$ cat config.mk
export PLATFORM = ihp-sg13g2
export DESIGN_NAME = apple_spawn_ctrl_flat
export DESIGN_NICKNAME = d
export VERILOG_FILES = /design/src/rtl/apple_spawn_ctrl_pkg.sv /design/src/rtl/apple_spawn_ctrl_if.sv /design/src/rtl/apple_spawn_ctrl_grid_cursor.sv /design/src/rtl/apple_spawn_ctrl.sv /design/src/flat_wrapper.sv
export SDC_FILE = /design/constraint.sdc
export NUM_CORES = 1
export LEC_CHECK = 0
export BUFFER_PORTS_ARGS = -buffer_cell sg13g2_buf_2
export CAP_MARGIN = 20
export CORE_ASPECT_RATIO = 1.75
export CORE_MARGIN = 20
export CORE_UTILIZATION = 56
export CTS_CLUSTER_SIZE = 6
export DETAILED_ROUTE_END_ITERATION = 10
export PLACE_DENSITY_LB_ADDON = 0.12
export SLEW_MARGIN = 10
export SYNTH_ARGS = -nofsm -noshare
export SYNTH_HDL_FRONTEND = slang
export SYNTH_HIERARCHICAL = 1
export SYNTH_SLANG_ARGS = --single-unit
export TNS_END_PERCENT = 50
$ cat constraint.sdc
create_clock -name clock -period 2 [get_ports clock]
set_input_delay 0.2 -clock clock [delete_from_list [all_inputs] [get_ports clock]]
set_output_delay 0.2 -clock clock [all_outputs]
set_load 0.03 [all_outputs]
$ cat src/rtl/apple_spawn_ctrl_pkg.sv
// Shared grid geometry and FSM encoding for the apple spawner.
// The body and render logic import the same defaults.
package apple_spawn_ctrl_pkg;

    localparam int DEF_GRID_W    = 40;
    localparam int DEF_GRID_H    = 30;
    localparam int DEF_XW        = 6;
    localparam int DEF_YW        = 5;
    localparam int DEF_MAX_TRIES = 8;
    localparam int CELLS         = DEF_GRID_W * DEF_GRID_H;

    typedef enum logic [2:0] {
        IDLE,
        SAMPLE,
        QUERY,
        SCAN,
        PLACE,
        FAIL
    } state_t;

endpackage

$ cat src/rtl/apple_spawn_ctrl_if.sv
// Spawn request, random source, occupancy query and apple result bundle.
// The master side is the spawner; the slave side is the game/body logic.
interface apple_spawn_ctrl_if
    import apple_spawn_ctrl_pkg::*;
#(
    parameter int XW = DEF_XW,
    parameter int YW = DEF_YW
);

    logic          spawn_req;
    logic [XW-1:0] rand_x;
    logic [YW-1:0] rand_y;
    logic          rand_adv;
    logic          occ_req;
    logic [XW-1:0] occ_x;
    logic [YW-1:0] occ_y;
    logic          occ_ack;
    logic          occ_hit;
    logic [XW-1:0] apple_x;
    logic [YW-1:0] apple_y;
    logic          apple_valid;
    logic          busy;
    logic          spawn_done;
    logic          spawn_fail;

    modport master (
        input  spawn_req, rand_x, rand_y, occ_ack, occ_hit,
        output rand_adv, occ_req, occ_x, occ_y,
        output apple_x, apple_y, apple_valid,
        output busy, spawn_done, spawn_fail
    );

    modport slave (
        output spawn_req, rand_x, rand_y, occ_ack, occ_hit,
        input  rand_adv, occ_req, occ_x, occ_y,
        input  apple_x, apple_y, apple_valid,
        input  busy, spawn_done, spawn_fail
    );

endinterface

$ cat src/rtl/apple_spawn_ctrl_grid_cursor.sv
// Candidate cell cursor: folded random load, raster step with wrap,
// and the count of cells visited by the linear scan.
module apple_spawn_ctrl_grid_cursor #(
    parameter int GRID_W = 40,
    parameter int GRID_H = 30,
    parameter int XW     = 6,
    parameter int YW     = 5,
    parameter int CW     = 12
) (
    input  logic          clock,
    input  logic          reset,
    input  logic          load,
    input  logic          step,
    input  logic          clr,
    input  logic          inc,
    input  logic [XW-1:0] rx,
    input  logic [YW-1:0] ry,
    output logic [XW-1:0] cx,
    output logic [YW-1:0] cy,
    output logic [CW-1:0] cnt
);

    logic [XW-1:0] fx;
    logic [YW-1:0] fy;

    // Sources are at most twice the grid size, so one subtraction folds.
    assign fx = (32'(rx) >= GRID_W) ? rx - XW'(GRID_W) : rx;
    assign fy = (32'(ry) >= GRID_H) ? ry - YW'(GRID_H) : ry;

    always_ff @(posedge clock) begin
        if (reset) begin
            cx  <= '0;
            cy  <= '0;
            cnt <= '0;
        end else begin
            if (load) begin
                cx <= fx;
                cy <= fy;
            end else if (step) begin
                if (cx == XW'(GRID_W - 1)) begin
                    cx <= '0;
                    cy <= (cy == YW'(GRID_H - 1)) ? '0 : cy + YW'(1);
                end else begin
                    cx <= cx + XW'(1);
                end
            end
            if (clr) begin
                cnt <= '0;
            end else if (inc) begin
                cnt <= cnt + CW'(1);
            end
        end
    end

endmodule

$ cat src/rtl/apple_spawn_ctrl.sv
// Apple placement FSM: random tries against the occupancy map,
// then a linear scan fallback; owns the apple position register.
module apple_spawn_ctrl
    import apple_spawn_ctrl_pkg::*;
#(
    parameter int GRID_W    = DEF_GRID_W,
    parameter int GRID_H    = DEF_GRID_H,
    parameter int XW        = DEF_XW,
    parameter int YW        = DEF_YW,
    parameter int MAX_TRIES = DEF_MAX_TRIES
) (
    input  logic                 clock,
    input  logic                 reset,
    apple_spawn_ctrl_if.master   bus
);

    localparam int NCELLS = GRID_W * GRID_H;
    localparam int CW     = $clog2(NCELLS) + 1;
    localparam int TW     = $clog2(MAX_TRIES + 1);

    state_t        state, state_n;
    logic [TW-1:0] try_cnt, try_n;
    logic          cur_load, cur_step, cur_clr, cur_inc;
    logic [XW-1:0] cx;
    logic [YW-1:0] cy;
    logic [CW-1:0] cnt;
    logic [XW-1:0] apple_x;
    logic [YW-1:0] apple_y;
    logic          apple_valid;

    apple_spawn_ctrl_grid_cursor #(
        .GRID_W (GRID_W),
        .GRID_H (GRID_H),
        .XW     (XW),
        .YW     (YW),
        .CW     (CW)
    ) grid_cursor (
        .clock (clock),
        .reset (reset),
        .load  (cur_load),
        .step  (cur_step),
        .clr   (cur_clr),
        .inc   (cur_inc),
        .rx    (bus.rand_x),
        .ry    (bus.rand_y),
        .cx    (cx),
        .cy    (cy),
        .cnt   (cnt)
    );

    always_comb begin
        state_n  = state;
        try_n    = try_cnt;
        cur_load = 1'b0;
        cur_step = 1'b0;
        cur_clr  = 1'b0;
        cur_inc  = 1'b0;
        unique case (state)
            IDLE: begin
                if (bus.spawn_req) begin
                    state_n = SAMPLE;
                    try_n   = '0;
                end
            end
            SAMPLE: begin
                cur_load = 1'b1;
                state_n  = QUERY;
            end
            QUERY: begin
                if (bus.occ_ack) begin
                    if (!bus.occ_hit) begin
                        state_n = PLACE;
                    end else begin
                        try_n = try_cnt + TW'(1);
                        if (32'(try_n) < MAX_TRIES) begin
                            state_n = SAMPLE;
                        end else begin
                            // Scan starts on the cell after the last candidate.
                            state_n  = SCAN;
                            cur_step = 1'b1;
                            cur_clr  = 1'b1;
                        end
                    end
                end
            end
            SCAN: begin
                if (bus.occ_ack) begin
                    if (!bus.occ_hit) begin
                        state_n = PLACE;
                    end else if (cnt == CW'(NCELLS - 1)) begin
                        state_n = FAIL;
                    end else begin
                        cur_step = 1'b1;
                        cur_inc  = 1'b1;
                    end
                end
            end
            PLACE:   state_n = IDLE;
            FAIL:    state_n = IDLE;
            default: state_n = IDLE;
        endcase
    end

    always_ff @(posedge clock) begin
        if (reset) begin
            state       <= IDLE;
            try_cnt     <= '0;
            apple_x     <= '0;
            apple_y     <= '0;
            apple_valid <= 1'b0;
        end else begin
            state   <= state_n;
            try_cnt <= try_n;
            if (state == IDLE && bus.spawn_req) begin
                apple_valid <= 1'b0;
            end
            // Loaded on entry so the position is visible with spawn_done.
            if (state_n == PLACE) begin
                apple_x     <= cx;
                apple_y     <= cy;
                apple_valid <= 1'b1;
            end
        end
    end

    assign bus.occ_req     = (state == QUERY) || (state == SCAN);
    assign bus.occ_x       = cx;
    assign bus.occ_y       = cy;
    assign bus.rand_adv    = (state == SAMPLE);
    assign bus.spawn_done  = (state == PLACE);
    assign bus.spawn_fail  = (state == FAIL);
    assign bus.busy        = (state != IDLE);
    assign bus.apple_x     = apple_x;
    assign bus.apple_y     = apple_y;
    assign bus.apple_valid = apple_valid;

endmodule

$ cat src/flat_wrapper.sv
// flat-port wrapper written by rule: the top's interface ports become plain ports
module apple_spawn_ctrl_flat import apple_spawn_ctrl_pkg::*;
#(
    parameter int GRID_W    = DEF_GRID_W,
    parameter int GRID_H    = DEF_GRID_H,
    parameter int XW        = DEF_XW,
    parameter int YW        = DEF_YW,
    parameter int MAX_TRIES = DEF_MAX_TRIES
)
  (clock, reset, bus_spawn_req, bus_rand_x, bus_rand_y, bus_occ_ack, bus_occ_hit, bus_rand_adv, bus_occ_req, bus_occ_x, bus_occ_y, bus_apple_x, bus_apple_y, bus_apple_valid, bus_busy, bus_spawn_done, bus_spawn_fail);
  apple_spawn_ctrl_if #(.XW(XW), .YW(YW)) bus_i ();
  input  logic clock;
  input  logic reset;
  input wire logic [$bits(bus_i.spawn_req)-1:0] bus_spawn_req;
  input wire logic [$bits(bus_i.rand_x)-1:0] bus_rand_x;
  input wire logic [$bits(bus_i.rand_y)-1:0] bus_rand_y;
  input wire logic [$bits(bus_i.occ_ack)-1:0] bus_occ_ack;
  input wire logic [$bits(bus_i.occ_hit)-1:0] bus_occ_hit;
  output wire logic [$bits(bus_i.rand_adv)-1:0] bus_rand_adv;
  output wire logic [$bits(bus_i.occ_req)-1:0] bus_occ_req;
  output wire logic [$bits(bus_i.occ_x)-1:0] bus_occ_x;
  output wire logic [$bits(bus_i.occ_y)-1:0] bus_occ_y;
  output wire logic [$bits(bus_i.apple_x)-1:0] bus_apple_x;
  output wire logic [$bits(bus_i.apple_y)-1:0] bus_apple_y;
  output wire logic [$bits(bus_i.apple_valid)-1:0] bus_apple_valid;
  output wire logic [$bits(bus_i.busy)-1:0] bus_busy;
  output wire logic [$bits(bus_i.spawn_done)-1:0] bus_spawn_done;
  output wire logic [$bits(bus_i.spawn_fail)-1:0] bus_spawn_fail;
  assign bus_i.spawn_req = bus_spawn_req;
  assign bus_i.rand_x = bus_rand_x;
  assign bus_i.rand_y = bus_rand_y;
  assign bus_i.occ_ack = bus_occ_ack;
  assign bus_i.occ_hit = bus_occ_hit;
  assign bus_rand_adv = bus_i.rand_adv;
  assign bus_occ_req = bus_i.occ_req;
  assign bus_occ_x = bus_i.occ_x;
  assign bus_occ_y = bus_i.occ_y;
  assign bus_apple_x = bus_i.apple_x;
  assign bus_apple_y = bus_i.apple_y;
  assign bus_apple_valid = bus_i.apple_valid;
  assign bus_busy = bus_i.busy;
  assign bus_spawn_done = bus_i.spawn_done;
  assign bus_spawn_fail = bus_i.spawn_fail;
  apple_spawn_ctrl #(.GRID_W(GRID_W), .GRID_H(GRID_H), .XW(XW), .YW(YW), .MAX_TRIES(MAX_TRIES)) u_core (.clock(clock), .reset(reset), .bus(bus_i));
endmodule
$ cat ihp-sg13g2_excerpts/config.mk
# Excerpt of ihp-sg13g2/config.mk
# The design's config.mk overrides what is set with ?=.
export DONT_USE_CELLS += \
sg13g2_lgcp_1 \
sg13g2_sighold \
sg13g2_slgcp_1 \
sg13g2_dfrbp_2
export MIN_ROUTING_LAYER    ?= Metal2
export MAX_ROUTING_LAYER    ?= Metal5
$ cat ihp-sg13g2_excerpts/tech.lef
# Excerpt of ihp-sg13g2/lef/sg13g2_tech.lef
LAYER Metal2
  TYPE ROUTING ;
  DIRECTION VERTICAL ;
  PITCH 0.48 ;
  WIDTH 0.20 ;
END Metal2
LAYER Metal3
  TYPE ROUTING ;
  DIRECTION HORIZONTAL ;
  PITCH 0.42 ;
  WIDTH 0.20 ;
END Metal3
LAYER Metal4
  TYPE ROUTING ;
  DIRECTION VERTICAL ;
  PITCH 0.48 ;
  WIDTH 0.20 ;
END Metal4
LAYER Metal5
  TYPE ROUTING ;
  DIRECTION HORIZONTAL ;
  PITCH 0.42 ;
  WIDTH 0.20 ;
END Metal5
# Excerpt of ihp-sg13g2/lef/sg13g2_stdcell.lef
SITE CoreSite
  CLASS CORE ;
  SIZE 0.48 BY 3.78 ;
END CoreSite
$ cat ihp-sg13g2_excerpts/setRC.tcl
# Excerpt of ihp-sg13g2/setRC.tcl
# Resistance in kohm and capacitance in pF, per um of wire. Final timing uses extracted values instead.
set_layer_rc -layer Metal2 -resistance 2.53519E-03 -capacitance 1.69121E-04
set_layer_rc -layer Metal3 -resistance 1.54329E-03 -capacitance 1.82832E-04
set_layer_rc -layer Metal4 -resistance 6.31424E-04 -capacitance 1.66454E-04
set_layer_rc -layer Metal5 -resistance 6.84051E-04 -capacitance 8.57431E-05
set_wire_rc -signal -resistance 2.07259E-03 -capacitance 1.73072E-04
set_wire_rc -clock -resistance 2.48603E-03 -capacitance 1.44812E-04
$ cat ihp-sg13g2_excerpts/cells.lib
/* An excerpt, not the whole library; the values are those that the flow read. It holds, for a
   selection of cell families, the type with the most instances after synthesis (run 1). It also
   covers part of the worst setup path after synthesis (run 1). Some of that path's arcs have their
   delay table, with only the index points near the path's slews and loads. Of an arc's conditions,
   only those that set its delay on the path are kept. Everything else is left out. */
/* ihp-sg13g2/lib/sg13g2_stdcell_typ_1p20V_25C.lib */
library (sg13g2_stdcell_typ_1p20V_25C) {
  delay_model : table_lookup;
  capacitive_load_unit (1,pf);
  leakage_power_unit : "1pW";
  time_unit : "1ns";
  voltage_unit : "1V";
  nom_temperature : 25;
  nom_voltage : 1.2;
  operating_conditions (sg13g2_stdcell_typ_1p20V_25C) {
    process : 1;
    temperature : 25;
    voltage : 1.2;
  }
  lu_table_template (TIMING_DELAY_7x7ds1) {
    variable_1 : input_net_transition;
    variable_2 : total_output_net_capacitance;
  }
  cell (sg13g2_a21o_1) {
    area : 12.7008;
    pin (X) {
      direction : "output";
      function : "((A1*A2)+B1)";
      timing () {
        related_pin : "B1";
        timing_sense : positive_unate;
        timing_type : combinational;
        when : "(A1 * !A2)";
        cell_fall (TIMING_DELAY_7x7ds1) {
          index_1 ("0.0186, 0.0966");
          index_2 ("0.001, 0.0234");
          values ( \
            "0.0901402, 0.154753", \
            "0.12255, 0.187535" \
          );
        }
      }
    }
    pin (A1) {
      direction : "input";
      capacitance : 0.00271758;
    }
    pin (A2) {
      direction : "input";
      capacitance : 0.00280734;
    }
    pin (B1) {
      direction : "input";
      capacitance : 0.00263163;
    }
  }
  cell (sg13g2_a21oi_1) {
    area : 9.072;
    cell_leakage_power : 114.477;
    pin (Y) {
      direction : "output";
      function : "!((A1*A2)+B1)";
    }
    pin (A1) {
      direction : "input";
      capacitance : 0.00301392;
    }
    pin (A2) {
      direction : "input";
      capacitance : 0.00304949;
    }
    pin (B1) {
      direction : "input";
      capacitance : 0.00287829;
    }
  }
  cell (sg13g2_and4_1) {
    area : 14.5152;
    pin (X) {
      direction : "output";
      function : "(A*B*C*D)";
      timing () {
        related_pin : "B";
        timing_sense : positive_unate;
        timing_type : combinational;
        cell_rise (TIMING_DELAY_7x7ds1) {
          index_1 ("0.0186, 0.0966");
          index_2 ("0.001, 0.0234, 0.039");
          values ( \
            "0.127583, 0.210797, 0.255763", \
            "0.157046, 0.240545, 0.285983" \
          );
        }
      }
    }
    pin (A) {
      direction : "input";
      capacitance : 0.00236977;
    }
    pin (B) {
      direction : "input";
      capacitance : 0.00249579;
    }
    pin (C) {
      direction : "input";
      capacitance : 0.00249119;
    }
    pin (D) {
      direction : "input";
      capacitance : 0.00249915;
    }
  }
  cell (sg13g2_buf_8) {
    area : 23.5872;
    pin (X) {
      direction : "output";
      function : "A";
      timing () {
        related_pin : "A";
        timing_sense : positive_unate;
        timing_type : combinational;
        cell_rise (TIMING_DELAY_7x7ds1) {
          index_1 ("0.0186, 0.0966");
          index_2 ("0.001, 0.1872");
          values ( \
            "0.0558704, 0.128711", \
            "0.0936785, 0.167695" \
          );
        }
      }
    }
    pin (A) {
      direction : "input";
      capacitance : 0.00856578;
    }
  }
  cell (sg13g2_dfrbpq_1) {
    area : 48.9888;
    cell_leakage_power : 510.516;
    pin (Q) {
      direction : "output";
      function : "IQ";
      timing () {
        related_pin : "CLK";
        timing_sense : non_unate;
        timing_type : rising_edge;
        cell_rise (TIMING_DELAY_7x7ds1) {
          index_1 ("0.0186, 0.0966");
          index_2 ("0.001, 0.0234");
          values ( \
            "0.156312, 0.221556", \
            "0.193883, 0.259702" \
          );
        }
      }
    }
    pin (CLK) {
      direction : "input";
      capacitance : 0.00276968;
    }
    pin (D) {
      direction : "input";
      capacitance : 0.00141962;
    }
    pin (RESET_B) {
      direction : "input";
      capacitance : 0.00508666;
    }
    ff (IQ,IQN) {
      clear : "RESET_B'";
      clocked_on : "CLK";
      next_state : "D";
    }
  }
  cell (sg13g2_nand2_1) {
    area : 7.2576;
    cell_leakage_power : 81.2456;
    pin (Y) {
      direction : "output";
      function : "!(A*B)";
    }
    pin (A) {
      direction : "input";
      capacitance : 0.00288593;
    }
    pin (B) {
      direction : "input";
      capacitance : 0.00297812;
    }
  }
  cell (sg13g2_nand3_1) {
    area : 9.072;
    pin (Y) {
      direction : "output";
      function : "!(A*B*C)";
      timing () {
        related_pin : "C";
        timing_sense : negative_unate;
        timing_type : combinational;
        cell_fall (TIMING_DELAY_7x7ds1) {
          index_1 ("0.0186, 0.0966, 0.174, 0.3294");
          index_2 ("0.001, 0.0234");
          values ( \
            "0.0571511, 0.192513", \
            "0.0828929, 0.223763", \
            "0.099889, 0.250183", \
            "0.123249, 0.295429" \
          );
        }
      }
    }
    pin (A) {
      direction : "input";
      capacitance : 0.00287977;
    }
    pin (B) {
      direction : "input";
      capacitance : 0.00300949;
    }
    pin (C) {
      direction : "input";
      capacitance : 0.00297917;
    }
  }
  cell (sg13g2_nor2_1) {
    area : 7.2576;
    cell_leakage_power : 82.9235;
    pin (Y) {
      direction : "output";
      function : "!(A+B)";
    }
    pin (A) {
      direction : "input";
      capacitance : 0.00304068;
    }
    pin (B) {
      direction : "input";
      capacitance : 0.00291906;
    }
  }
  cell (sg13g2_nor3_1) {
    area : 9.072;
    pin (Y) {
      direction : "output";
      function : "!(A+B+C)";
      timing () {
        related_pin : "B";
        timing_sense : negative_unate;
        timing_type : combinational;
        cell_fall (TIMING_DELAY_7x7ds1) {
          index_1 ("0.0186, 0.0966, 0.174");
          index_2 ("0.001, 0.0234, 0.039");
          values ( \
            "0.0273602, 0.0768107, 0.110157", \
            "0.0555303, 0.123415, 0.159222", \
            "0.071386, 0.158705, 0.200644" \
          );
        }
      }
    }
    pin (A) {
      direction : "input";
      capacitance : 0.00301098;
    }
    pin (B) {
      direction : "input";
      capacitance : 0.00302226;
    }
    pin (C) {
      direction : "input";
      capacitance : 0.00289876;
    }
  }
  cell (sg13g2_or2_1) {
    area : 9.072;
    pin (X) {
      direction : "output";
      function : "(A+B)";
      timing () {
        related_pin : "B";
        timing_sense : positive_unate;
        timing_type : combinational;
        cell_fall (TIMING_DELAY_7x7ds1) {
          index_1 ("0.0186, 0.0966, 0.174");
          index_2 ("0.001, 0.0234");
          values ( \
            "0.0860163, 0.150795", \
            "0.117977, 0.183621", \
            "0.140645, 0.207804" \
          );
        }
      }
    }
    pin (A) {
      direction : "input";
      capacitance : 0.00246875;
    }
    pin (B) {
      direction : "input";
      capacitance : 0.00229712;
    }
  }
  cell (sg13g2_xor2_1) {
    area : 14.5152;
    cell_leakage_power : 184.817;
    pin (X) {
      direction : "output";
      function : "(A^B)";
    }
    pin (A) {
      direction : "input";
      capacitance : 0.00574527;
    }
    pin (B) {
      direction : "input";
      capacitance : 0.00513561;
    }
  }
}
# After elaboration in Yosys (flattened, before gate mapping)
# Index checks and enable logic that the tools add are counted.
[word_totals] regBits=42 in_bits=16 output_inout_bits=28 wordCells=73
[op_classes] add_sub_neg=6 magnitude_cmp=3 n_eq_ne=12 muxes=33 reduce_logical=11
[ops] operator="$mux 5" count=5
[ops] operator="$mux 6" count=4
[ops] operator="$mux 3" count=6
[ops] operator="$add 12x1->12 const B" count=1
[ops] operator="$eq 12x11->1 const B" count=1
[ops] operator="$mux 4" count=3
[ops] operator="$pmux 3 s4" count=1
[ops] operator="$mux 1" count=11
[ops] operator="$eq 3x3->1 const B" count=3
[ops] operator="$pmux 4 s2" count=1
[ops] operator="$reduce_bool 2->1" count=4
[ops] operator="$add 6x1->6 const B" count=1
[ops] operator="$eq 3x2->1 const B" count=2
[ops] operator="$eq 6x6->1 const B" count=1
[ops] operator="$ge 6x6->1 const B" count=1
[ops] operator="$ne 2x2->1 const B" count=3
[ops] operator="$sub 6x6->6 const B" count=1
[ops] operator="$add 5x1->5 const B" count=1
[ops] operator="$eq 5x5->1 const B" count=1
[ops] operator="$ge 5x5->1 const B" count=1
[ops] operator="$sub 5x5->5 const B" count=1
[ops] operator="$add 4x1->4 const B" count=1
[ops] operator="$lt 4x4->1 const B" count=1
[ops] operator="$reduce_and 4->1" count=1
[ops] operator="9 further kinds" count=9

# Longest topological paths before layout
# Gate-level depths: netlist (run 1).
[depth] word_depth=8 ltp_mapped=12 mapped_depth_nobuf=10

# Modules after synthesis
# The synthesis (run 1) kept the hierarchy.
[modules_own_cells] mod="apple_spawn_ctrl_grid_cursor" n_inst=1 cells_each=151 area_per_inst_um2=2364.1 seq_area_each_um2=1126.7
[modules_own_cells] mod="apple_spawn_ctrl" n_inst=1 cells_each=119 area_per_inst_um2=1892.4 seq_area_each_um2=930.8

# Worst setup path after synthesis (run 1)
# No wires, ideal clock.
[synth_timing] kind="reg-to-reg" startpoint="register u_core.state[1]" endpoint="register u_core.grid_cursor.cy[2]" setup_time_ns=0.126 arrival_time_ns=1.626 t_required_ns=1.874 path_slack_ns=0.248 path_stages_with_launch=13 n_path_buf=2 synth_period_minus_slack_ns=1.752 cell_sequence="dfrbpq_1 > buf_8 > nand3_1 > buf_2 > or2_1 > a21o_1 > inv_1 > or2_1 > nand3_1 > nor4_2 > or2_2 > and4_1 > nor3_1"
[synth_via] elab_chain_len=4 word_cells_on_any_way=9 cone_classes="3 x eq/ne; 3 x mux; 3 x reduce/logical"
[synth_lines] element="start: declaration" line_no="apple_spawn_ctrl.sv:21" rtl="state_t state, state_n;"
[synth_lines] element="start signal: assignment" line_no="apple_spawn_ctrl.sv:112" rtl="state <= state_n;"
[synth_lines] element="$eq 3x2->1" line_no="apple_spawn_ctrl.sv:58" rtl="unique case (state)"
[synth_lines] element="$pmux 1 s2 *" line_no="apple_spawn_ctrl.sv:58"
[synth_lines] element="net u_core.cur_step" line_no="apple_spawn_ctrl.sv:23" rtl="logic cur_load, cur_step, cur_clr, cur_inc;"
[synth_lines] element="$reduce_bool 2->1 (no source line) *"
[synth_lines] element="$reduce_and 2->1 (no source line) *"
[synth_lines] element="end signal: assignment" line_no="apple_spawn_ctrl_grid_cursor.sv:38" rtl="cy <= fy;"
[synth_lines] element="end signal: assignment" line_no="apple_spawn_ctrl_grid_cursor.sv:42" rtl="cy <= (cy == YW'(GRID_H - 1)) ? '0 : cy + YW'(1);"
[synth_lines] element="end: declaration" line_no="apple_spawn_ctrl_grid_cursor.sv:19" rtl="output logic [YW-1:0] cy,"
# Mark *: on every way through the listed nets, which the timed path passes. The rest lies on a longest branch.
# A chain may end at the register's enable or synchronous reset.

# Final worst setup path (run 1)
[layout_timing] startpoint="register u_core.state[2]" endpoint="register u_core.grid_cursor.cy[2]"
# Same word-level chain as after synthesis.

# Use of the excerpt's cells after synthesis (run 1)
[synth_cell_usage] cell="dfrbpq_1" count=42 total_area_um2=2057.5
[synth_cell_usage] cell="nand2_1" count=33 total_area_um2=239.5
[synth_cell_usage] cell="a21oi_1" count=31 total_area_um2=281.2
[synth_cell_usage] cell="nor2_1" count=28 total_area_um2=203.2
[synth_cell_usage] cell="nand3_1" count=16 total_area_um2=145.2
[synth_cell_usage] cell="nor3_1" count=13 total_area_um2=117.9
[synth_cell_usage] cell="xor2_1" count=12 total_area_um2=174.2
[synth_cell_usage] cell="or2_1" count=6 total_area_um2=54.4
[synth_cell_usage] cell="and4_1" count=2 total_area_um2=29.0
[synth_cell_usage] cell="buf_8" count=1 total_area_um2=23.6
[synth_cell_usage] cell="a21o_1" count=1 total_area_um2=12.7
[synth_cell_usage] cell="other types (23)" count=85 total_area_um2=918.0
[synth_cell_usage] cell="all cells" count=270 total_area_um2=4256.5

# Worst setup path after synthesis (run 1), arc by arc
# No wires, ideal clock.
[synth_launch] kind="reg-to-reg" launch_clock_arrival_ns=0.0000
[synth_path_arcs] cell="dfrbpq_1" arc="CLK->Q" edge_in_out="rise->rise" input_slew_ns=0.0000 output_load_pF=0.0087 arc_delay_ns=0.1698 out_arrival_ns=0.1698
[synth_path_arcs] cell="buf_8" arc="A->X" edge_in_out="rise->rise" input_slew_ns=0.0467 output_load_pF=0.0287 arc_delay_ns=0.0804 out_arrival_ns=0.2502
[synth_path_arcs] cell="nand3_1" arc="A->Y" edge_in_out="rise->fall" input_slew_ns=0.0290 output_load_pF=0.0026 arc_delay_ns=0.0570 out_arrival_ns=0.3072
[synth_path_arcs] cell="buf_2" arc="A->X" edge_in_out="fall->fall" input_slew_ns=0.0482 output_load_pF=0.0218 arc_delay_ns=0.1030 out_arrival_ns=0.4102
[synth_path_arcs] cell="or2_1" arc="B->X" edge_in_out="fall->fall" input_slew_ns=0.0465 output_load_pF=0.0026 arc_delay_ns=0.1020 out_arrival_ns=0.5122
[synth_path_arcs] cell="a21o_1" arc="B1->X" edge_in_out="fall->fall" input_slew_ns=0.0272 output_load_pF=0.0059 arc_delay_ns=0.1078 out_arrival_ns=0.6199
[synth_path_arcs] cell="inv_1" arc="A->Y" edge_in_out="fall->rise" input_slew_ns=0.0360 output_load_pF=0.0169 arc_delay_ns=0.0742 out_arrival_ns=0.6941
[synth_path_arcs] cell="or2_1" arc="A->X" edge_in_out="rise->rise" input_slew_ns=0.0778 output_load_pF=0.0237 arc_delay_ns=0.1518 out_arrival_ns=0.8459
[synth_path_arcs] cell="nand3_1" arc="C->Y" edge_in_out="rise->fall" input_slew_ns=0.1048 output_load_pF=0.0138 arc_delay_ns=0.1654 out_arrival_ns=1.0113
[synth_path_arcs] cell="nor4_2" arc="C->Y" edge_in_out="fall->rise" input_slew_ns=0.1610 output_load_pF=0.0229 arc_delay_ns=0.2644 out_arrival_ns=1.2757
[synth_path_arcs] cell="or2_2" arc="B->X" edge_in_out="rise->rise" input_slew_ns=0.2579 output_load_pF=0.0119 arc_delay_ns=0.1670 out_arrival_ns=1.4428
[synth_path_arcs] cell="and4_1" arc="B->X" edge_in_out="rise->rise" input_slew_ns=0.0473 output_load_pF=0.0030 arc_delay_ns=0.1459 out_arrival_ns=1.5887
[synth_path_arcs] cell="nor3_1" arc="B->Y" edge_in_out="rise->fall" input_slew_ns=0.0436 output_load_pF=0.0014 arc_delay_ns=0.0374 out_arrival_ns=1.6261
[synth_path_end] arrival_time_ns=1.6261 t_required_ns=1.8743 path_slack_ns=0.2482

==> results.txt, run 1 <==
Buffers added on ports = 43
Root Driver = buf_4
N_diodes = 0
WL per Instance = 21.24 um
Htree depth = 3
Max Slew Vio Count = 0
Crit-path most repeated cell = or2_1
Gp weighted congestion = 0.5056
Length of routed Metal4 wiring = 298 um
Most frequent cells in the layout = buf_2 (45), dfrbpq_1 (42), tiehi (42)
Combinational power share = 0.078
Critical Path AT = 1.83 ns
DR vias = 2,080
Critical path's slowest cell = dfrbpq_1
DRC = 0
Switch share = 0.1703
Final Power = 1.655 mW
Period utilisation layout = 0.8627
CTS tree = built
RSZ-0062 raised after global routing = false
Worst-skew pair later-pin latency = 0.22 ns
Vias per cell = 5.547
Die W = 105.9 um
Area contributors post-synth = dfrbpq_1 (48%), a21oi_1 (6.6%), nand2_1 (5.6%)
Highest clock rate = 0.5795 GHz
# nets final = 387
Slowest cell delay on critical path = 0.24 ns
Worst-path clk slew = 0.04 ns
First-pass GRT wire length = 12,790 um
Vias in the first global route = 2,060
CP Buf/Inv Count = 2
Inst Count DP = 358
Worst vdd ir = 2779 uV
Unique masters post-synth = 34
TritonCTS buffer count = 9
Core area = 7156 sq um
Max-Cap Viols = 0
Worst Skew = 0.004390 ns
Final setup viols = 0
DR WL Metal3 = 2817 um
Critical path's top delay family = simple AND/OR/NAND/NOR gates
Worst slew pin tran = 0.3145 ns
Post-DP Area = 4926 sq um
Io pins = 44
Seq pwr share = 0.702
YS warnings = 5
Largest net degree at the start of global routing = 9
Drt pass-1 iters = 4
Initial antenna violation count = 0
Post-CTS setup buffer count = 0
P&R area growth vs syn = 19.95%
Endpoint type of the worst setup path = flop
Final Non-Filler Cells = 375
GRT overflow = 0
Leakage = 146.2 nW
Pins over their fanout limit = 0
Avg Inst Size Synth = 15.77 sq um
Layout cell share with drive strength beyond 1 = 0.1600
Die area = 16,450 sq um
Seq/Total Area, Yosys = 0.4834
Final HPWL DP = 6418 um
Sw Pwr = 0.2817 mW
Int Pwr = 1.373 mW
Top FF cell, synth = dfrbpq_1
Post-synthesis register bit count = 42
CP max FO = 7
Number of hold buffers added after cts = 0
CTS Buffer Depth = 2
Power Density = 324.1 nW/um^2
Final Hold Vio Count = 0
Commonest non-fill, non-tap cell in the layout = buf_2
Overall Global Routing Usage = 0.07162
Fin crit period = 1.725 ns
Critical path cell sequence = nand2b_1 > or2_1 > a21o_1 > inv_1 > or2_1 > nand3_1 > nor4_2 > buf_2 > or2_2 > and4_1 > nor3_1
Post-layout util = 0.7135
Worst relative slew slack = 0.8746
Mapped Cells = 270
Initial Utilization = 0.5948
CTS resizes = 0
CTS sink cnt = 42
Metal2 wire length = 4850 um
Post-synth top area share = 0.4834
Clock network power share = 0.220
Routed WL = 7966 um
DRT iter0 DRCs = 178
Post-Syn Area = 4257 sq um
Post-route cell area = 5106 sq um
Yosys top cell by area = dfrbpq_1
Post-DRT Antenna Nets = 0
# Taps = 0
Status = complete, no violations
Die H = 155.3 um
Critical path class = reg -> reg
TNS Setup = 0 ns
Hold Crit Class = in -> reg
Data required, critical path = 2.11 ns
Cell row count = 29
CP Launch Type = flop
state kept, by name (all words and copies together), names as in the netlist:
name                    cells
u_core/try_cnt              4
u_core/state                3
u_core/grid_cursor/cy       5
u_core/grid_cursor/cx       6
u_core/grid_cursor/cnt     12
u_core/bus.apple_y          5
u_core/bus.apple_valid      1
u_core/bus.apple_x          6
worst paths after layout:
kind                                            from                               endpoint  slack (ns)  depth (start not counted)
setup / recovery          u_core/state[2]$_SDFF_PP0_  u_core/grid_cursor/cy[2]$_SDFFE_PP0P_        0.27                         11
setup reg to reg          u_core/state[2]$_SDFF_PP0_  u_core/grid_cursor/cy[2]$_SDFFE_PP0P_        0.27                         11
hold / removal                                 reset         u_core/try_cnt[3]$_SDFFE_PP0P_        0.16                          2
hold reg to reg   u_core/bus.apple_x[5]$_SDFFE_PP0P_     u_core/bus.apple_x[5]$_SDFFE_PP0P_        0.30                          2
per-stage QoR:
stage	setup slack, ns	hold slack [ns]
CTS	0.1231	0.1504
floorplan	0.2482	0.2607
global placement	0.1829	0.2861
global route	0.1485	0.1432
detailed placement	0.09957	0.2919
finish	0.2745	0.1569
metal layers:
metal   up-vias  GRT usage  part of all wire
Metal1     1121          -                 -
Metal4        0   0.002367             0.037
Metal2      898     0.2083              0.61
Metal3       61    0.09062              0.35
Metal5        -          0                 0
synthesized netlist by cell type, types with 6 or more instances:
library cell  number
nor2_1            28
nor3_1            13
a21oi_1           31
nand4_1            6
xor2_1            12
nand2_1           33
o21ai_1            8
dfrbpq_1          42
or2_1              6
inv_1             10
nand2b_1           8
xnor2_1            7
nand3_1           16
nor2b_1            7
worst register-to-register path: cells and delay by family, from the launching register on:
family / cells / stage delay (ns)
flops: 1 / 0.24
simple gates: 8 / 1.00
compound gates: 1 / 0.12
buf+inv: 2 / 0.24
layout make-up:
class | count | area (sq um)
clock buffer | 9 | 130.6
timing repair buffer | 62 | 531.6
tie | 42 | 304.8
inverter | 10 | 54.43
sequential | 42 | 2058
multi-input combinational | 204 | 1994
clock inverter | 6 | 32.66
fill | 363 | 2050
power groups by stage:
| stage | Combinational (mW) | Sequential (mW) | Clock, mW |
|---|---|---|---|
| after global routing | 0.142 | 1.16 | 0.409 |
| final | 0.130 | 1.16 | 0.364 |
| after global placement | 0.126 | 1.18 | 0 |
| after detailed placement | 0.127 | 1.18 | 0 |
| after floorplan | 0.0802 | 1.18 | 0 |
| after CTS | 0.128 | 1.16 | 0.374 |
cell families after synthesis:
| logic type | Yosys count | share of synthesized area |
|---|---|---|
| flops | 42 | 0.4834 |
| other cells | 2 | 0.003410 |
| buf+inv | 22 | 0.04476 |
| mux | 1 | 0.004263 |
| simple gates | 139 | 0.2971 |
| xor+xnor | 19 | 0.06479 |
| compound gates | 45 | 0.1023 |
(Power assumes the default switching activity.)
==> run 2: changes to the inputs <==
- CORE_ASPECT_RATIO: 1.75 -> not set
- HOLD_SLACK_MARGIN: not set -> 0.12
==> results.txt, run 2 (same netlist as run 1, synthesis figures left out) <==
Status = complete, no violations
Largest regs = u_core/grid_cursor/cnt x12, u_core/bus.apple_x x6, u_core/grid_cursor/cx x6
Final Hold Vio Count = 0 (unchanged)
Data required, critical path = 2.11 ns (about the same)
Post-route worst setup slack = 0.1616 ns (-0.1129 ns)
CP Launch Type = flop
Endpoint type of the worst setup path = flop
CP max FO = 7 (unchanged)
Worst-skew pair later-pin latency = 0.23 ns (about the same)
Switch share = 0.1711 (+0.0007952)
Initial antenna violation count = 0 (unchanged)
DRC = 0 (unchanged)
Max Slew Vio Count = 0 (unchanged)
CTS sink cnt = 42 (unchanged)
Worst-path clk slew = 0.04 ns (about the same)
Final HPWL DP = 5916 um (-7.8%)
WL per Instance = 20.12 um (-5.3%)
P&R area growth vs syn = 19.69%
Inst Count DP = 359 (+0.28%)
Root Driver = buf_4
Post-CTS setup buffer count = 0 (unchanged)
Cell row count = 22 (-24%)
Period utilisation layout = 0.9192 (+0.05647)
CTS Buffer Depth = 2 (unchanged)
Seq pwr share = 0.701 (about the same)
Fin crit period = 1.838 ns (+0.1129 ns)
Fillers = 377 (+3.9%)
Hold path cells = 3 (+1)
# nets final = 386 (-0.26%)
FF-to-FF path depth = 10 (-1)
Pins over their fanout limit = 0 (unchanged)
Htree depth = 3 (unchanged)
Drt pass-1 iters = 4 (unchanged)
Final Non-Filler Cells = 374 (-0.27%)
Post-layout util = 0.7052 (-0.008316)
Post-route cell area = 5095 sq um (-0.21%)
N_diodes = 0 (unchanged)
Most frequent cells in the layout = buf_2 (43), dfrbpq_1 (42), tiehi (42)
CTS tree = built
TritonCTS buffer count = 9 (unchanged)
First-pass GRT wire length = 12,170 um (-4.9%)
Largest net degree at the start of global routing = 9 (unchanged)
Largest Register = u_core/grid_cursor/cnt
Die H = 127.2 um (-18%)
Die W = 127.2 um (+20%)
Die area = 16,180 sq um (-1.7%)
R2r startpoint = u_core/state[2]$_SDFF_PP0_
Io pins = 44 (unchanged)
Overall Global Routing Usage = 0.06673 (-0.004891)
Slowest cell delay on critical path = 0.33 ns (+0.09 ns)
Hold path startpoint = bus_rand_x[0]
Critical Path AT = 1.95 ns (+0.12 ns)
Max-Cap Viols = 0 (unchanged)
Critical path's slowest cell = nor4_2
Vias in the first global route = 2,101 (+2.0%)
Highest clock rate = 0.5439 GHz (-6.1%)
RSZ-0062 raised after global routing = false
Int Pwr = 1.373 mW (about the same)
Pre-CTS WS = 0.1234 ns (+0.02387 ns)
DR vias = 2,041 (-1.9%)
Buffers added on ports = 43 (unchanged)
Clock network power share = 0.222 (+0.002)
Gp weighted congestion = 0.5152 (+1.9%)
Vias per cell = 5.457 (-1.6%)
Hold WS = 0.1585 ns (+0.001592 ns)
Worst Setup SP = u_core/state[2]$_SDFF_PP0_
Core area = 7225 sq um (+0.96%)
Worst vdd ir = 1947 uV (-30%)
Power Density = 325.1 nW/um^2 (+0.30%)
# Taps = 0 (unchanged)
Hold Crit Class = in -> reg
Worst relative slew slack = 0.8689 (-0.005711)
Critical path class = reg -> reg
TNS Setup = 0 ns (unchanged)
Routed WL = 7525 um (-5.5%)
Worst Skew = 0.003906 ns (-0.0004841 ns)
Layout cell share with drive strength beyond 1 = 0.1551 (-0.004920)
DR top layer = Metal4
Worst slew pin tran = 0.3288 ns (+0.01432 ns)
Final setup viols = 0 (unchanged)
Leakage = 150.2 nW (+2.8%)
Length of routed Metal4 wiring = 33 um (-89%)
GRT overflow = 0 (unchanged)
Post-DRT Antenna Nets = 0 (unchanged)
Metal2 wire length = 4323 um (-11%)
DR WL Metal3 = 3168 um (+12%)
Commonest non-fill, non-tap cell in the layout = buf_2
Initial Utilization = 0.5892 (-0.005676)
Post-DP Area = 4932 sq um (+0.11%)
Combinational power share = 0.077 (about the same)
CTS resizes = 0 (unchanged)
Final Power = 1.656 mW (about the same)
Crit-path most repeated cell = or2_1
Max reg flops = 12 (unchanged)
DRT iter0 DRCs = 71 (-60%)
Sw Pwr = 0.2833 mW (+0.55%)
Critical path cell sequence = nand2b_1 > or2_1 > a21o_1 > inv_1 > or2_1 > nand3_1 > nor4_2 > or2_2 > and4_1 > nor3_1
Number of hold buffers added after cts = 0 (unchanged)
## run 2: changes by cell type in the layout (fill, tap and decap cells not counted), sizes merged
cell	previous run	this run
buf	71	70
## run 2: layout make-up
| type | instances | area (sq um) | area share |
|---|---|---|---|
| Clock buffer | 9 | 130.6 | 0.02564 |
| Clock inverter | 6 | 32.66 | 0.006410 |
| Inverter | 10 | 54.43 | 0.01068 |
| Multi-Input combinational cell | 204 | 1994 | 0.3914 |
| Sequential cell | 42 | 2058 | 0.4038 |
| Tie cell | 42 | 304.8 | 0.05983 |
| Timing Repair Buffer | 61 | 520.7 | 0.1022 |
## run 2: power by group through the flow
stage          Clock [mW]  Sequential, mW  Combinational [mW]
2_1_floorplan           0            1.18              0.0802
3_3_place_gp            0            1.17               0.125
3_5_place_dp            0            1.18               0.127
4_1_cts             0.376            1.16               0.127
5_1_grt             0.412            1.16               0.142
6_report            0.367            1.16               0.128
## run 2: metal layers
layer	GRT usage	up-vias
Metal1	-	1118
Metal2	0.1715	909
Metal3	0.1039	14
Metal4	0	0
Metal5	0	-
## run 2: final timing paths
check	to	slack (ns)
hold reg to reg	u_core/bus.apple_x[2]$_SDFFE_PP0P_	0.30
setup reg to reg	u_core/grid_cursor/cy[2]$_SDFFE_PP0P_	0.16
hold / removal	u_core/grid_cursor/cx[0]$_SDFFE_PP0P_	0.16
setup / recovery	u_core/grid_cursor/cy[2]$_SDFFE_PP0P_	0.16
## run 2: worst max-delay path: cells and delay by family, from the launching register on
kind | cells | cell delay (ns)
AOI/OAI and AO/OA | 1 | 0.11
and+or+nand+nor | 8 | 1.28
buffers and inverters | 1 | 0.09
DFF | 1 | 0.23
==> run 3: changes to the inputs <==
- MAX_ROUTING_LAYER: not set -> Metal4
==> results.txt, run 3 (same netlist as run 1, synthesis figures left out) <==
CTS sink cnt = 42 (unchanged)
TNS Setup = 0 ns (unchanged)
DR top layer = Metal4
Final Non-Filler Cells = 374 (unchanged)
Worst Skew = 0.004386 ns (+0.0004808 ns)
Largest Register = u_core/grid_cursor/cnt
Post-DRT Antenna Nets = 0 (unchanged)
Largest regs = u_core/grid_cursor/cnt x12, u_core/bus.apple_x x6, u_core/grid_cursor/cx x6
Final setup viols = 0 (unchanged)
Switch share = 0.1714 (+0.0003336)
Overall Global Routing Usage = 0.09316 (+0.02643)
Post-route worst setup slack = 0.1645 ns (+0.002914 ns)
Post-DP Area = 4932 sq um (unchanged)
CP Buf/Inv Count = 1 (unchanged)
Period utilisation layout = 0.9178 (-0.001457)
Fin crit period = 1.836 ns (-0.002914 ns)
Vias in the first global route = 2,119 (+0.86%)
# Taps = 0 (unchanged)
Sw Pwr = 0.2840 mW (+0.24%)
Crit-path most repeated cell = or2_1
Clock network power share = 0.222 (about the same)
Htree depth = 3 (unchanged)
Gp weighted congestion = 0.6395 (+24%)
Final HPWL DP = 5916 um (unchanged)
DR vias = 2,030 (-0.54%)
Hold path startpoint = bus_rand_x[0]
Number of hold buffers added after cts = 0 (unchanged)
Core area = 7225 sq um (unchanged)
DRT iter0 DRCs = 78 (+9.9%)
Final Power = 1.657 mW (about the same)
CTS Buffer Depth = 2 (unchanged)
Pins over their fanout limit = 0 (unchanged)
# nets final = 386 (unchanged)
Slowest cell delay on critical path = 0.33 ns (about the same)
Critical path's slowest cell = nor4_2
CTS tree = built
Die area = 16,180 sq um (unchanged)
CP Launch Type = flop
Max-Cap Viols = 0 (unchanged)
Buffers added on ports = 43 (unchanged)
Io pins = 44 (unchanged)
Pre-CTS WS = 0.1234 ns (unchanged)
CTS resizes = 0 (unchanged)
DRC = 0 (unchanged)
Worst-skew pair later-pin latency = 0.23 ns (about the same)
Worst relative slew slack = 0.8686 (about the same)
P&R area growth vs syn = 19.69% (unchanged)
Worst slew pin tran = 0.3295 ns (+0.0006492 ns)
Initial antenna violation count = 0 (unchanged)
Post-CTS setup buffer count = 0 (unchanged)
Seq pwr share = 0.701 (about the same)
Vias per cell = 5.428 (-0.54%)
Leakage = 150.2 nW (unchanged)
Status = complete, no violations
Most frequent cells in the layout = buf_2 (43), dfrbpq_1 (42), tiehi (42)
Highest clock rate = 0.5448 GHz (+0.16%)
Hold Crit Class = in -> reg
R2r startpoint = u_core/state[2]$_SDFF_PP0_
TritonCTS buffer count = 9 (unchanged)
Worst Setup SP = u_core/state[2]$_SDFF_PP0_
GRT overflow = 0 (unchanged)
Max Slew Vio Count = 0 (unchanged)
Critical path cell sequence = nand2b_1 > or2_1 > a21o_1 > inv_1 > or2_1 > nand3_1 > nor4_2 > or2_2 > and4_1 > nor3_1
Post-route cell area = 5095 sq um (unchanged)
Routed WL = 7522 um (about the same)
Metal2 wire length = 4315 um (-0.19%)
Max reg flops = 12 (unchanged)
Worst vdd ir = 1948 uV (about the same)
Final Hold Vio Count = 0 (unchanged)
Data required, critical path = 2.11 ns (about the same)
Largest net degree at the start of global routing = 9 (unchanged)
Critical path class = reg -> reg
Combinational power share = 0.078 (about the same)
CP max FO = 7 (unchanged)
Endpoint type of the worst setup path = flop
Inst Count DP = 359 (unchanged)
Int Pwr = 1.373 mW (about the same)
WL per Instance = 20.11 um (about the same)
Commonest non-fill, non-tap cell in the layout = buf_2
RSZ-0062 raised after global routing = false
Length of routed Metal4 wiring = 37 um (+12%)
Layout cell share with drive strength beyond 1 = 0.1551 (unchanged)
Initial Utilization = 0.5892 (unchanged)
Power Density = 325.2 nW/um^2 (about the same)
Critical Path AT = 1.94 ns (about the same)
Post-layout util = 0.7052 (unchanged)
DR WL Metal3 = 3168 um (unchanged)
Hold WS = 0.1604 ns (+0.001880 ns)
Worst-path clk slew = 0.05 ns (about the same)
Die H = 127.2 um (unchanged)
Root Driver = buf_4
Critical path's top delay family = simple AND/OR/NAND/NOR gates
N_diodes = 0 (unchanged)
Drt pass-1 iters = 4 (unchanged)
First-pass GRT wire length = 12,200 um (+0.30%)
Cell row count = 22 (unchanged)
Die W = 127.2 um (unchanged)
==> run 3: cell counts in the layout (fill, tap and decap cells not counted) <==
Identical to the previous run, type by type.
==> run 3: path summary, 6_finish.rpt <==
| check | endpoint | slack, ns | cells past startpoint |
|---|---|---|---|
| max | u_core/grid_cursor/cy[2]$_SDFFE_PP0P_ | 0.16 | 10 |
| max reg2reg | u_core/grid_cursor/cy[2]$_SDFFE_PP0P_ | 0.16 | 10 |
| min | u_core/grid_cursor/cx[0]$_SDFFE_PP0P_ | 0.16 | 3 |
| min reg2reg | u_core/bus.apple_x[2]$_SDFFE_PP0P_ | 0.30 | 2 |
==> run 3: cell type report <==
cell class	instances	area (sq um)
tie cells	42	304.8
flip-flops and latches	42	2058
fillers	377	2130
clock buffers	9	130.6
clock inverters	6	32.66
multi-input cells	204	1994
inverters	10	54.43
repair buffers	61	520.7
==> run 3: metal layers <==
metal / track usage / vias to the layer above
Metal1: - / 1120
Metal2: 0.1724 / 892
Metal3: 0.1037 / 18
Metal4: 0 / 0
Metal5: - / -
==> run 3: worst min-delay path, stage by stage <==
cell	delay, ns
buf_2	0.06
a21oi_1	0.07
nor2_1	0.03
==> run 3: power groups by stage <==
stage	clock, mW	combinational (mW)	sequential [mW]
after global placement	0	0.125	1.17
after detailed placement	0	0.127	1.18
after global routing	0.414	0.142	1.16
final	0.368	0.129	1.16
after floorplan	0	0.0802	1.18
after CTS	0.376	0.127	1.16
